**src/rtl/fifo_wr_arbiter.sv**
```systemverilog
// fifo_wr_arbiter: round-robin burst arbiter in front of a shared FIFO write port.
// Tracks FIFO occupancy from its own write strobe and the consumer's read strobe.
module fifo_wr_arbiter #(
  parameter int NREQ     = 4,
  parameter int DW       = 8,
  parameter int DEPTH    = 10,
  parameter int MAXBURST = 4,
  parameter int CW       = 4
) (
  input  logic               clk,
  input  logic               rst,
  input  logic [NREQ-1:0]    req_valid,
  input  logic [NREQ*DW-1:0] req_data,
  output logic [NREQ-1:0]    req_ready,
  input  logic               fifo_rd,
  output logic               fifo_wr,
  output logic [DW-1:0]      fifo_din,
  output logic [NREQ-1:0]    grant,
  output logic [CW-1:0]      count,
  output logic               full,
  output logic               empty
);
  localparam int IW = (NREQ > 1) ? $clog2(NREQ) : 1;
  localparam int BW = 4;

  typedef enum logic {IDLE, BURST} state_t;

  state_t        state_q, state_d;
  logic [IW-1:0] gidx_q, gidx_d;
  logic [IW-1:0] gidx_last_q, gidx_last_d;
  logic [BW-1:0] bcnt_q, bcnt_d;
  logic [CW-1:0] count_q, count_d;
  logic [IW-1:0] scan_idx;
  logic [IW-1:0] pick_idx;
  logic          pick_found;
  logic          owner_valid;
  logic          rd_eff;

  assign count  = count_q;
  assign full   = (count_q == CW'(DEPTH));
  assign empty  = (count_q == '0);
  assign rd_eff = fifo_rd & ~empty;

  // Scan downwards so the nearest index after gidx_last wins (last assignment).
  always_comb begin
    scan_idx   = '0;
    pick_idx   = '0;
    pick_found = 1'b0;
    for (int k = NREQ; k >= 1; k--) begin
      scan_idx = IW'((int'(gidx_last_q) + k) % NREQ);
      if (req_valid[scan_idx]) begin
        pick_idx   = scan_idx;
        pick_found = 1'b1;
      end
    end
  end

  always_comb begin
    state_d     = state_q;
    gidx_d      = gidx_q;
    gidx_last_d = gidx_last_q;
    bcnt_d      = bcnt_q;
    grant       = '0;
    req_ready   = '0;
    fifo_wr     = 1'b0;
    fifo_din    = '0;
    owner_valid = 1'b0;
    case (state_q)
      IDLE: begin
        if (pick_found) begin
          gidx_d  = pick_idx;
          bcnt_d  = '0;
          state_d = BURST;
        end
      end
      BURST: begin
        for (int i = 0; i < NREQ; i++) begin
          if (gidx_q == IW'(i)) begin
            grant[i]     = 1'b1;
            req_ready[i] = ~full;
            owner_valid  = req_valid[i];
            fifo_din     = req_data[i*DW +: DW];
          end
        end
        fifo_wr = owner_valid & ~full;
        if (!owner_valid) begin
          state_d     = IDLE;
          gidx_last_d = gidx_q;
        end else if (fifo_wr) begin
          bcnt_d = bcnt_q + 1'b1;
          if (bcnt_d == BW'(MAXBURST)) begin
            state_d     = IDLE;
            gidx_last_d = gidx_q;
          end
        end
      end
      default: state_d = IDLE;
    endcase
  end

  // Write is gated by full alone, so a read in a full cycle only helps next cycle.
  always_comb begin
    count_d = count_q;
    if (fifo_wr && !rd_eff) begin
      count_d = count_q + 1'b1;
    end else if (!fifo_wr && rd_eff) begin
      count_d = count_q - 1'b1;
    end
  end

  always_ff @(posedge clk or posedge rst) begin
    if (rst) begin
      state_q     <= IDLE;
      gidx_q      <= '0;
      gidx_last_q <= IW'(NREQ - 1);
      bcnt_q      <= '0;
      count_q     <= '0;
    end else begin
      state_q     <= state_d;
      gidx_q      <= gidx_d;
      gidx_last_q <= gidx_last_d;
      bcnt_q      <= bcnt_d;
      count_q     <= count_d;
    end
  end
endmodule

```
**config.mk**
```make
export PLATFORM = asap7
export DESIGN_NAME = fifo_wr_arbiter
export DESIGN_NICKNAME = d
export VERILOG_FILES = /design/src/rtl/fifo_wr_arbiter.sv
export SDC_FILE = /design/constraint.sdc
export NUM_CORES = 1
export LEC_CHECK = 0
export CAP_MARGIN = 20
export CORE_ASPECT_RATIO = 1.25
export CORE_UTILIZATION = 45
export CORNER = TC
export CTS_BUF_LIST = BUFx4_ASAP7_75t_R BUFx8_ASAP7_75t_R BUFx16f_ASAP7_75t_R
export DETAILED_ROUTE_END_ITERATION = 6
export DONT_BUFFER_PORTS = 1
export RECOVER_POWER = 50
export SLEW_MARGIN = 20
export SYNTH_ARGS = -nofsm -noshare
export SYNTH_HDL_FRONTEND = slang
export SYNTH_SLANG_ARGS = --single-unit
```
**constraint.sdc**
```tcl
# times in ps, capacitances in fF
create_clock -name clk -period 790 [get_ports clk]
set_input_delay 158 -clock clk [delete_from_list [all_inputs] [get_ports clk]]
set_output_delay 158 -clock clk [all_outputs]
set_load 1 [all_outputs]
```
**asap7_excerpts/config.mk**
```make
# Excerpt of asap7/config.mk
# A value set with ?= is a default, which the design's own settings replace.
export DONT_USE_CELLS          = *x1p*_ASAP7* *xp*_ASAP7*
export DONT_USE_CELLS          += SDF* ICG*
export MIN_ROUTING_LAYER       ?= M2
export MIN_CLK_ROUTING_LAYER   ?= M4
export MAX_ROUTING_LAYER       ?= M7
```
**asap7_excerpts/tech.lef**
```lef
# Excerpt of asap7/lef/asap7_tech_1x_201209.lef
LAYER M2
  TYPE ROUTING ;
  DIRECTION HORIZONTAL ;
  WIDTH 0.018 ;
  PITCH 0.045 0.036 ;
END M2
LAYER M3
  TYPE ROUTING ;
  DIRECTION VERTICAL ;
  PITCH 0.036 ;
  WIDTH 0.018 ;
END M3
LAYER M4
  TYPE ROUTING ;
  DIRECTION HORIZONTAL ;
  PITCH 0.048 ;
  WIDTH 0.024 ;
END M4
LAYER M5
  TYPE ROUTING ;
  DIRECTION VERTICAL ;
  PITCH 0.048 ;
  WIDTH 0.024 ;
END M5
LAYER M6
  TYPE ROUTING ;
  DIRECTION HORIZONTAL ;
  PITCH 0.064 ;
  WIDTH 0.032 ;
END M6
LAYER M7
  TYPE ROUTING ;
  DIRECTION VERTICAL ;
  PITCH 0.064 ;
  WIDTH 0.032 ;
  TYPE ROUTING ;
  DIRECTION VERTICAL ;
END M7
# Excerpt of asap7/lef/asap7sc7p5t_28_R_1x_220121a.lef
SITE asap7sc7p5t
  CLASS CORE ;
  SIZE 0.054 BY 0.270 ;
END asap7sc7p5t
```
**asap7_excerpts/setRC.tcl**
```tcl
# Excerpt of asap7/setRC.tcl
# Resistance in kohm and capacitance in fF, per um of wire. Final timing uses extracted values instead.
set_layer_rc -layer M2 -resistance 4.62311E-02 -capacitance 1.84542E-01
set_layer_rc -layer M3 -resistance 3.63251E-02 -capacitance 1.53955E-01
set_layer_rc -layer M4 -resistance 2.03083E-02 -capacitance 1.89434E-01
set_layer_rc -layer M5 -resistance 1.93005E-02 -capacitance 1.71593E-01
set_layer_rc -layer M6 -resistance 1.18619E-02 -capacitance 1.76146E-01
set_layer_rc -layer M7 -resistance 1.25311E-02 -capacitance 1.47030E-01
set_wire_rc -signal -resistance 3.23151E-02 -capacitance 1.73323E-01
set_wire_rc -clock -resistance 5.13971E-02 -capacitance 1.44549E-01
```
**asap7_excerpts/cells.lib**
```liberty
/* An excerpt, not the whole library; the values are those that the flow read. Cells: for some kinds
   of gate, the type with the most total area after synthesis of the first run. Some cells of the
   worst setup path after layout of the first run are included. Delay tables are given for some arcs
   of that path. Further tables are examples, with their first few index points only. Units and
   nominal conditions, the same in each file, are given once. Everything else is left out. */
/* asap7/lib/NLDM/asap7sc7p5t_AO_RVT_TT_nldm_211120.lib.gz */
library (asap7sc7p5t_AO_RVT_TT_nldm_211120) {
  delay_model : table_lookup;
  capacitive_load_unit (1,ff);
  leakage_power_unit : "1pW";
  time_unit : "1ps";
  voltage_unit : "1V";
  nom_temperature : 25;
  nom_voltage : 0.7;
  operating_conditions (PVT_0P7V_25C) {
    process : 1;
    temperature : 25;
    voltage : 0.7;
  }
  power_lut_template (power_template_7x7_x1) {
    variable_1 : input_transition_time;
    variable_2 : total_output_net_capacitance;
  }
  cell (AO21x1_ASAP7_75t_R) {
    area : 0.08748;
    leakage_power () {
      value : 121.333;
    }
    pin (Y) {
      direction : output;
      function : "(A1 * A2) + (B)";
      internal_power () {
        related_pin : "B";
        when : "(!A1 * !A2)";
        rise_power (power_template_7x7_x1) {
          index_1 ("5, 10, 20");
          index_2 ("0.72, 1.44, 2.88");
          values ( \
            "0.101072, 0.105126, 0.108445", \
            "0.096912, 0.100737, 0.104178", \
            "0.092836, 0.0960597, 0.100402" \
          );
        }
      }
    }
    pin (A1) {
      direction : input;
      capacitance : 0.556025;
    }
    pin (A2) {
      direction : input;
      capacitance : 0.57002;
    }
    pin (B) {
      direction : input;
      capacitance : 0.570737;
    }
  }
}
/* asap7/lib/NLDM/asap7sc7p5t_INVBUF_RVT_TT_nldm_220122.lib.gz */
library (asap7sc7p5t_INVBUF_RVT_TT_nldm_211120) {
  lu_table_template (delay_template_7x7_x1) {
    variable_1 : input_net_transition;
    variable_2 : total_output_net_capacitance;
  }
  cell (INVx1_ASAP7_75t_R) {
    area : 0.04374;
    pin (Y) {
      direction : output;
      function : "!A";
      timing () {
        related_pin : "A";
        timing_sense : negative_unate;
        timing_type : combinational;
        cell_fall (delay_template_7x7_x1) {
          index_1 ("5, 10, 20, 40, 80, 160, 320");
          index_2 ("0.72, 1.44, 2.88, 5.76, 11.52, 23.04, 46.08");
          values ( \
            "6.00518, 8.39622, 13.0781, 22.4237, 41.1426, 78.379, 153.031", \
            "7.71302, 10.1596, 14.8368, 24.1492, 42.761, 80.0613, 154.617", \
            "10.1061, 13.3743, 18.4017, 27.697, 46.399, 83.5346, 158.105", \
            "13.269, 17.8226, 24.5832, 35.049, 53.655, 90.7296, 165.181", \
            "17.3575, 23.7179, 33.1966, 47.1425, 68.0362, 105.158, 179.514", \
            "22.5185, 31.2389, 44.3655, 63.7283, 92.1292, 134.491, 208.906", \
            "28.6074, 40.4989, 58.5851, 85.3283, 124.678, 182.428, 267.697" \
          );
        }
      }
    }
    pin (A) {
      direction : input;
      capacitance : 0.619928;
    }
  }
}
/* asap7/lib/NLDM/asap7sc7p5t_OA_RVT_TT_nldm_211120.lib.gz */
library (asap7sc7p5t_OA_RVT_TT_nldm_211120) {
  cell (OA211x2_ASAP7_75t_R) {
    area : 0.11664;
    leakage_power () {
      value : 158.446;
    }
    pin (Y) {
      direction : output;
      function : "(A1 * B * C) + (A2 * B * C)";
    }
    pin (A1) {
      direction : input;
      capacitance : 0.488092;
    }
    pin (A2) {
      direction : input;
      capacitance : 0.516908;
    }
    pin (B) {
      direction : input;
      capacitance : 0.393812;
    }
    pin (C) {
      direction : input;
      capacitance : 0.404454;
    }
  }
}
/* asap7/lib/NLDM/asap7sc7p5t_SEQ_RVT_TT_nldm_220123.lib */
library (asap7sc7p5t_SEQ_RVT_TT_nldm_220123) {
  power_lut_template (passive_power_template_7x1) {
    variable_1 : input_transition_time;
  }
  cell (DFFASRHQNx1_ASAP7_75t_R) {
    area : 0.37908;
    leakage_power () {
      value : 288.555;
    }
    pin (QN) {
      direction : output;
      function : "IQN";
    }
    pin (CLK) {
      direction : input;
      capacitance : 0.462899;
      internal_power () {
        when : "(!D * !RESETN * !SETN * !QN)";
        rise_power (passive_power_template_7x1) {
          index_1 ("5, 10");
          values ( \
            "0.267014, 0.264108" \
          );
        }
      }
    }
    pin (D) {
      direction : input;
      capacitance : 0.561679;
    }
    pin (RESETN) {
      direction : input;
      capacitance : 0.73979;
    }
    pin (SETN) {
      direction : input;
      capacitance : 1.07945;
    }
    ff (IQN,IQNN) {
      clear : "!SETN";
      clocked_on : "CLK";
      next_state : "!D";
      preset : "!RESETN";
    }
  }
}
/* asap7/lib/NLDM/asap7sc7p5t_SIMPLE_RVT_TT_nldm_211120.lib.gz */
library (asap7sc7p5t_SIMPLE_RVT_TT_nldm_211120) {
  lu_table_template (delay_template_7x7_x1) {
    variable_1 : input_net_transition;
    variable_2 : total_output_net_capacitance;
  }
  cell (AND2x2_ASAP7_75t_R) {
    area : 0.08748;
    leakage_power () {
      value : 149.786;
    }
    pin (Y) {
      direction : output;
      function : "(A * B)";
    }
    pin (A) {
      direction : input;
      capacitance : 0.483326;
    }
    pin (B) {
      direction : input;
      capacitance : 0.526322;
    }
  }
  cell (OR2x2_ASAP7_75t_R) {
    area : 0.08748;
    leakage_power () {
      value : 150.186;
    }
    pin (Y) {
      direction : output;
      function : "(A) + (B)";
      timing () {
        related_pin : "B";
        timing_sense : positive_unate;
        timing_type : combinational;
        cell_fall (delay_template_7x7_x1) {
          index_1 ("5, 10, 20, 40, 80, 160, 320");
          index_2 ("1.44, 2.88, 5.76, 11.52, 23.04, 46.08, 92.16");
          values ( \
            "22.7402, 26.1801, 31.8515, 41.8772, 60.9155, 98.477, 173.418", \
            "24.0987, 27.5225, 33.2169, 43.2571, 62.3079, 99.8879, 174.817", \
            "27.3217, 30.7461, 36.4453, 46.491, 65.5452, 103.114, 178.033", \
            "33.2661, 36.7419, 42.4701, 52.54, 71.5134, 109.112, 184.046", \
            "41.655, 45.286, 51.1951, 61.4608, 80.6826, 118.15, 193.069", \
            "53.1033, 57.0376, 63.2255, 73.6393, 92.5639, 130.781, 205.428", \
            "68.0405, 72.4828, 79.3239, 90.0236, 109.318, 146.76, 221.716" \
          );
        }
      }
    }
    pin (A) {
      direction : input;
      capacitance : 0.506717;
    }
    pin (B) {
      direction : input;
      capacitance : 0.520764;
    }
  }
}
```
### The excerpt's cells in the synthesized netlist of the first run

Cells by type
* DFFASRHQNx1: number 13, area 4.928 µm²
* AO21x1: number 21, area 1.837 µm²
* AND2x2: number 20, area 1.750 µm²
* OA211x2: number 11, area 1.283 µm²
* OR2x2: number 12, area 1.050 µm²
* INVx1: number 19, area 0.831 µm²
* types not in the excerpt (22): number 76, area 7.932 µm²
* all cells: number 172, area 19.610 µm²

### Slew, load and delay along the final worst setup path of the first run

Loads are pin plus wire capacitance. Wire resistance can move a delay away from a plain table lookup.

* path type: register to output
* launch clock arrival: 48.3 ps

Arcs
* DFFASRHQNx1: timing arc CLK->QN, edge in and out rise->rise, input wire delay 0.0 ps, slew at the input 17.4 ps, fanout 28, load 18.40 fF, arc delay 134.1 ps
* INVx1: timing arc A->Y, edge in and out rise->fall, input wire delay 0.8 ps, slew at the input 177.7 ps, fanout 19, load 12.34 fF, arc delay 97.9 ps
* AO21x1: timing arc A1->Y, edge in and out fall->fall, input wire delay 1.4 ps, slew at the input 122.2 ps, fanout 1, load 0.82 fF, arc delay 43.4 ps
* OR2x2: timing arc B->Y, edge in and out fall->fall, input wire delay 0.1 ps, slew at the input 13.2 ps, fanout 1, load 0.52 fF, arc delay 22.9 ps
* OA211x2: timing arc B->Y, edge in and out fall->fall, input wire delay 0.0 ps, slew at the input 10.3 ps, fanout 1, load 1.31 fF, arc delay 36.5 ps

* arrival time: 385.7 ps
* data required time: 632.0 ps
* slack: 246.3 ps

==> impl_metrics.toml, run 1 <==
[critical_path]
arrival_ps = 386
required_ps = 632
reg2reg_slack_ps = 284
critPathMaxFanout = 28
critPathLaunchType = "flip-flop"
criticalPathCategory = "flip-flop to primary output"
r2r_cells = 9
critPathCaptureType = "primary output"
r2r-end = "count[1]"
rr_startpoint = "gidx_q[1]"
startpoint = "gidx_q[0]"

[logic_synthesis]
synth.top_cells.by_area = "DFFASRHQNx1, AO21x1, AND2x2"
synth_area_um2 = 19.6
yosysTopAreaCell = "DFFASRHQNx1"
synth-async-reset-ratio = 1.00
avgSynthCellArea_um2 = 0.114
yosysSeqAreaShare = 0.251
yosysMostFrequentCell = "AO21x1"
synthFlopType = "DFFASRHQNx1"
synth_cell_types = 28
ys_warn_count = 1
synth_commonest_cells = "AO21x1, AND2x2, INVx1"
synthCells = 172
netlist.area_leader.share = 0.251
synth_seq_cells = 13

[routing]
firstDrtPassIters = 4
post_drt_via_cell_ratio = 6.68
drt-total-wl_um = 426
vias = 1550
routedWlPerCell_um = 1.84
detail-route-antenna-nets = 0
dr_wl_m3_um = 200
wl_m2_um = 124
drc = 0
drt_iter0_drc = 20
wl_m4_um = 66

[finish]
n_antenna_cell = 0
fin_util = 0.500
fin_cells = 232
seq_area_um2 = 4.93
final_layout_size_suffix_gt1_frac = 0.315
nets = 219
nFillCells = 247
synthToLayoutAreaGrowth_pct = 8.33
multiInputGateArea_um2 = 12.8

[sta]
setup_viol = 0
hold_slack_ps = 71.5
finClkSkew_ps = 2.09
fin_tns_setup_ps = 0
finalCritPeriodShare = 0.688
slew_headroom = 0.444
hold_viol_final = 0
maxSlewViolCount = 0
rsz0062_at_grt = "no"
tightest_slew_ps = 178
max_freq_ghz = 1.84
min_period_ps = 544

[clock_network]
cts-root-buf = "BUFx4"
cts_tree = "done"
holdBufCountCts = 0
ctsResizeCount = 0
clkTransAtPathRegs_ps = 17
h-tree-depth = 1
cts_inserted_buffers = 3
clock_sinks = 13
clock_path_buffers = 2
postCtsSetupBuffers = 0
insertion_delay_ps = 49

[global_routing]
grt.total_usage = 0.0686
grt_pass1_vias = 1472
grt_max_degree = 29
grt-ovfl-total = 0
grt_pass1_wl_um = 661

[die]
row_count = 27
initial_core_util = 0.461
die-area_um2 = 74.1
io_pins = 62
die_y_um = 9.38
die_w_um = 7.90
fp.coreArea_um2 = 42.5

[power_and_ir_drop]
leakagePower_nw = 14.4
p_per_area_nw_per_um2 = 8980
power_mw = 0.191
peakVddDrop_mv = 2.55

[hold_path]
hp-start = "count[2]"
min_path_type = "flip-flop to flip-flop"
whs_path_depth = 1
min_to = "count[2]"

[outcome]
run_status = "complete, no violations"

[placement]
gp_congestion = 0.521
dpl.cell_count = 228
portBuffers = 0
dp_hpwl_um = 347

[run]
maxCapViolations = 0
-- critical path: stages (launching register included) --
cell	delay, ps
DFFASRHQNx1	134
INVx1	98
AO21x1	43
OR2x2	23
OA211x2	37
-- report_power, final --
group / leakage [nW] / switching (mW) / total [mW] / internal [mW]
Clock: 0.477 / 0.00621 / 0.0153 / 0.00905
Combinational: 11.7 / 0.0592 / 0.123 / 0.0639
Sequential: 2.22 / 0.0212 / 0.0524 / 0.0313
-- per-stage QoR --
stage          instance area, um^2  setup slack [ps]
5_1_grt                       21.2               227
3_5_place_dp                  20.8               292
6_report                      21.2               246
4_1_cts                       21.2               245
3_3_place_gp                  20.8               288
2_1_floorplan                 20.1               351
-- flip-flops by register name (all words and copies together) (netlist names) --
signal       flops
bcnt_q           4
count            4
gidx_last_q      2
gidx_q           2
state_q          1
-- placed cells by master, fill, tap and decap left out, types with 3 or more instances in the layout --
cell type / n
OAI21x1: 4
NAND2x1: 8
OR2x2: 12
DFFASRHQNx1: 13
AND3x1: 11
NOR2x1: 4
XNOR2x1: 3
OR3x1: 11
OR4x1: 6
OA211x2: 11
TIEHIx1: 13
BUFx4: 4
AND2x2: 20
OA21x2: 5
AO21x1: 21
AND4x1: 3
INVx1: 19
-- worst max-delay path by stage --
stage	end	slack [ps]	depth (start not counted)
after detailed placement	count[1]	292	9
after global routing	fifo_din[5]	227	4
after global placement	count[1]	288	9
final	fifo_din[5]	246	4
after floorplan	count[1]	351	10
after CTS	fifo_din[5]	245	4
-- cell families (layout without fill, tap and decap cells) --
group,Yosys count,in the layout,share of synthesized area
buffers and inverters,30,24,0.0944
DFF,13,13,0.251
xor gates and xnor gates,4,4,0.0349
and+or+nand+nor,77,77,0.352
AOI/OAI and AO/OA,46,46,0.254
adders and majority gates,1,1,0.0104
other,1,13,0.00223
-- metal layers --
metal	share of wire	track usage
M6	0	0
M5	0.080	0.0332
M4	0.15	0.0351
M7	0	0
M3	0.47	0.139
M2	0.29	0.128
-- final cells by class --
| type | instances | area share |
|---|---|---|
| Sequential cell | 13 | 0.232 |
| Clock buffer | 4 | 0.0192 |
| Tap cell | 54 | 0.0741 |
| Multi-Input combinational cell | 128 | 0.602 |
| Tie cell | 13 | 0.0268 |
| Inverter | 20 | 0.0460 |
(Power assumes the default switching activity.)
==> run 2: changes to the inputs <==
clock period = 555 ps   (was 790 ps; I/O delays follow)
==> impl_metrics.toml, run 2 (synthesis gave the netlist of run 1 again) <==
[sta]
setup_viol = 0
finalCritPeriodShare = 0.843
finClkSkew_ps = 2.02
min_period_ps = 468
rsz0062_at_grt = "no"
slew_headroom = 0.615
max_freq_ghz = 2.14
fin_tns_setup_ps = 0
tightest_slew_ps = 123
maxSlewViolCount = 0
hold_viol_final = 0

[clock_network]
insertion_delay_ps = 49
holdBufCountCts = 0
clock_sinks = 13
clock_path_buffers = 2
h-tree-depth = 1
cts_tree = "done"
cts-root-buf = "BUFx4"
clkTransAtPathRegs_ps = 18
postCtsSetupBuffers = 0
ctsResizeCount = 0
cts_inserted_buffers = 3

[finish]
fin_cells = 234
multiInputGateArea_um2 = 12.8
mostFrequentLayoutCell = "AO21x1"
final_layout_size_suffix_gt1_frac = 0.322
synthToLayoutAreaGrowth_pct = 9.15
nets = 221
n_antenna_cell = 0
seq_area_um2 = 4.93
layout_common_cells = "AO21x1, AND2x2, INVx1"
nFillCells = 215

[routing]
firstDrtPassIters = 2
wl_m2_um = 126
drc = 0
vias = 1540
routedWlPerCell_um = 1.81
wl_m4_um = 69
drt-total-wl_um = 423
dr_wl_m3_um = 203
detail-route-antenna-nets = 0
drt_iter0_drc = 26
post_drt_via_cell_ratio = 6.58

[critical_path]
arrival_ps = 357
required_ps = 444
criticalPathCategory = "flip-flop to primary output"
r2r-end = "count[1]"
critPathLaunchType = "flip-flop"
critPathCaptureType = "primary output"
reg2reg_slack_ps = 135
r2r_cells = 9
rr_startpoint = "gidx_q[1]"
critPathMaxFanout = 22

[power_and_ir_drop]
peakVddDrop_mv = 4.73
leakagePower_nw = 14.5
p_per_area_nw_per_um2 = 12800

[global_routing]
grt_pass1_wl_um = 638
grt_max_degree = 23
grt-ovfl-total = 0
grt_pass1_vias = 1454
grt.total_usage = 0.0682

[hold_path]
hp-start = "count[2]"
min_to = "count[2]"
whs_path_depth = 1
min_path_type = "flip-flop to flip-flop"

[placement]
gp_congestion = 0.536
dp_hpwl_um = 352
portBuffers = 0
dpl.cell_count = 230

[die]
initial_core_util = 0.461
io_pins = 62
die-area_um2 = 74.1
die_y_um = 9.38
row_count = 27
fp.coreArea_um2 = 42.5
die_w_um = 7.90

[outcome]
run_status = "complete, no violations"

[run]
maxCapViolations = 0
-- run 2: changes by cell type in the layout (fill, tap and decap cells not counted) --
| cell | previous run | this run |
|---|---|---|
| BUFx2 | 0 | 1 |
| BUFx3 | 0 | 1 |
-- run 2: worst max-delay path: stages (launching register included) --
cell and delay [ps]:
DFFASRHQNx1 83, BUFx2 56, INVx1 65, AO21x1 40, OR2x2 23, OA211x2 36
-- run 2: final cells by class --
cell class	instances	area share
Tap cell	54	0.0736
Multi-Input combinational cell	128	0.597
Tie cell	13	0.0266
Inverter	20	0.0456
Clock buffer	4	0.0191
Timing Repair Buffer	2	0.00749
Sequential cell	13	0.230
-- run 2: worst max-delay path by stage --
stage,from,to,slack (ps),cells after the start
final,gidx_q[0],fifo_din[6],87,5
after global placement,req_valid[1],count[1],131,9
after floorplan,req_valid[1],count[1],163,10
after global routing,gidx_q[0],fifo_din[6],75,5
after CTS,gidx_q[0],fifo_din[6],104,5
after detailed placement,req_valid[1],count[1],122,9
-- run 2: report_power, final --
part	internal [mW]	switching, mW
registers	0.0444	0.0201
logic	0.0922	0.0949
clock network	0.0129	0.00919
total	0.150	0.124
-- run 2: metal layers --
layer | up-vias | global-route usage | share of wire
M1 | 587 | - | -
M2 | 794 | 0.132 | 0.30
M3 | 134 | 0.140 | 0.48
M4 | 25 | 0.0298 | 0.16
M5 | 0 | 0.0292 | 0.057
M6 | 0 | 0 | 0
M7 | - | 0 | 0
-- run 2: stage by stage --
| stage | hold WS [ps] | util | cell area, um^2 | worst slack [ps] | power (mW) |
|---|---|---|---|---|---|
| after floorplan | 65.0 | - | 20.1 | 163 | 0.245 |
| after global placement | 69.3 | 0.494 | 21.0 | 131 | 0.250 |
| after detailed placement | 70.1 | 0.494 | 21.0 | 122 | 0.254 |
| after CTS | 70.4 | 0.504 | 21.4 | 104 | 0.276 |
| after global routing | 72.0 | 0.503 | 21.4 | 74.6 | 0.285 |
| final | 69.1 | 0.503 | 21.4 | 87.3 | 0.274 |
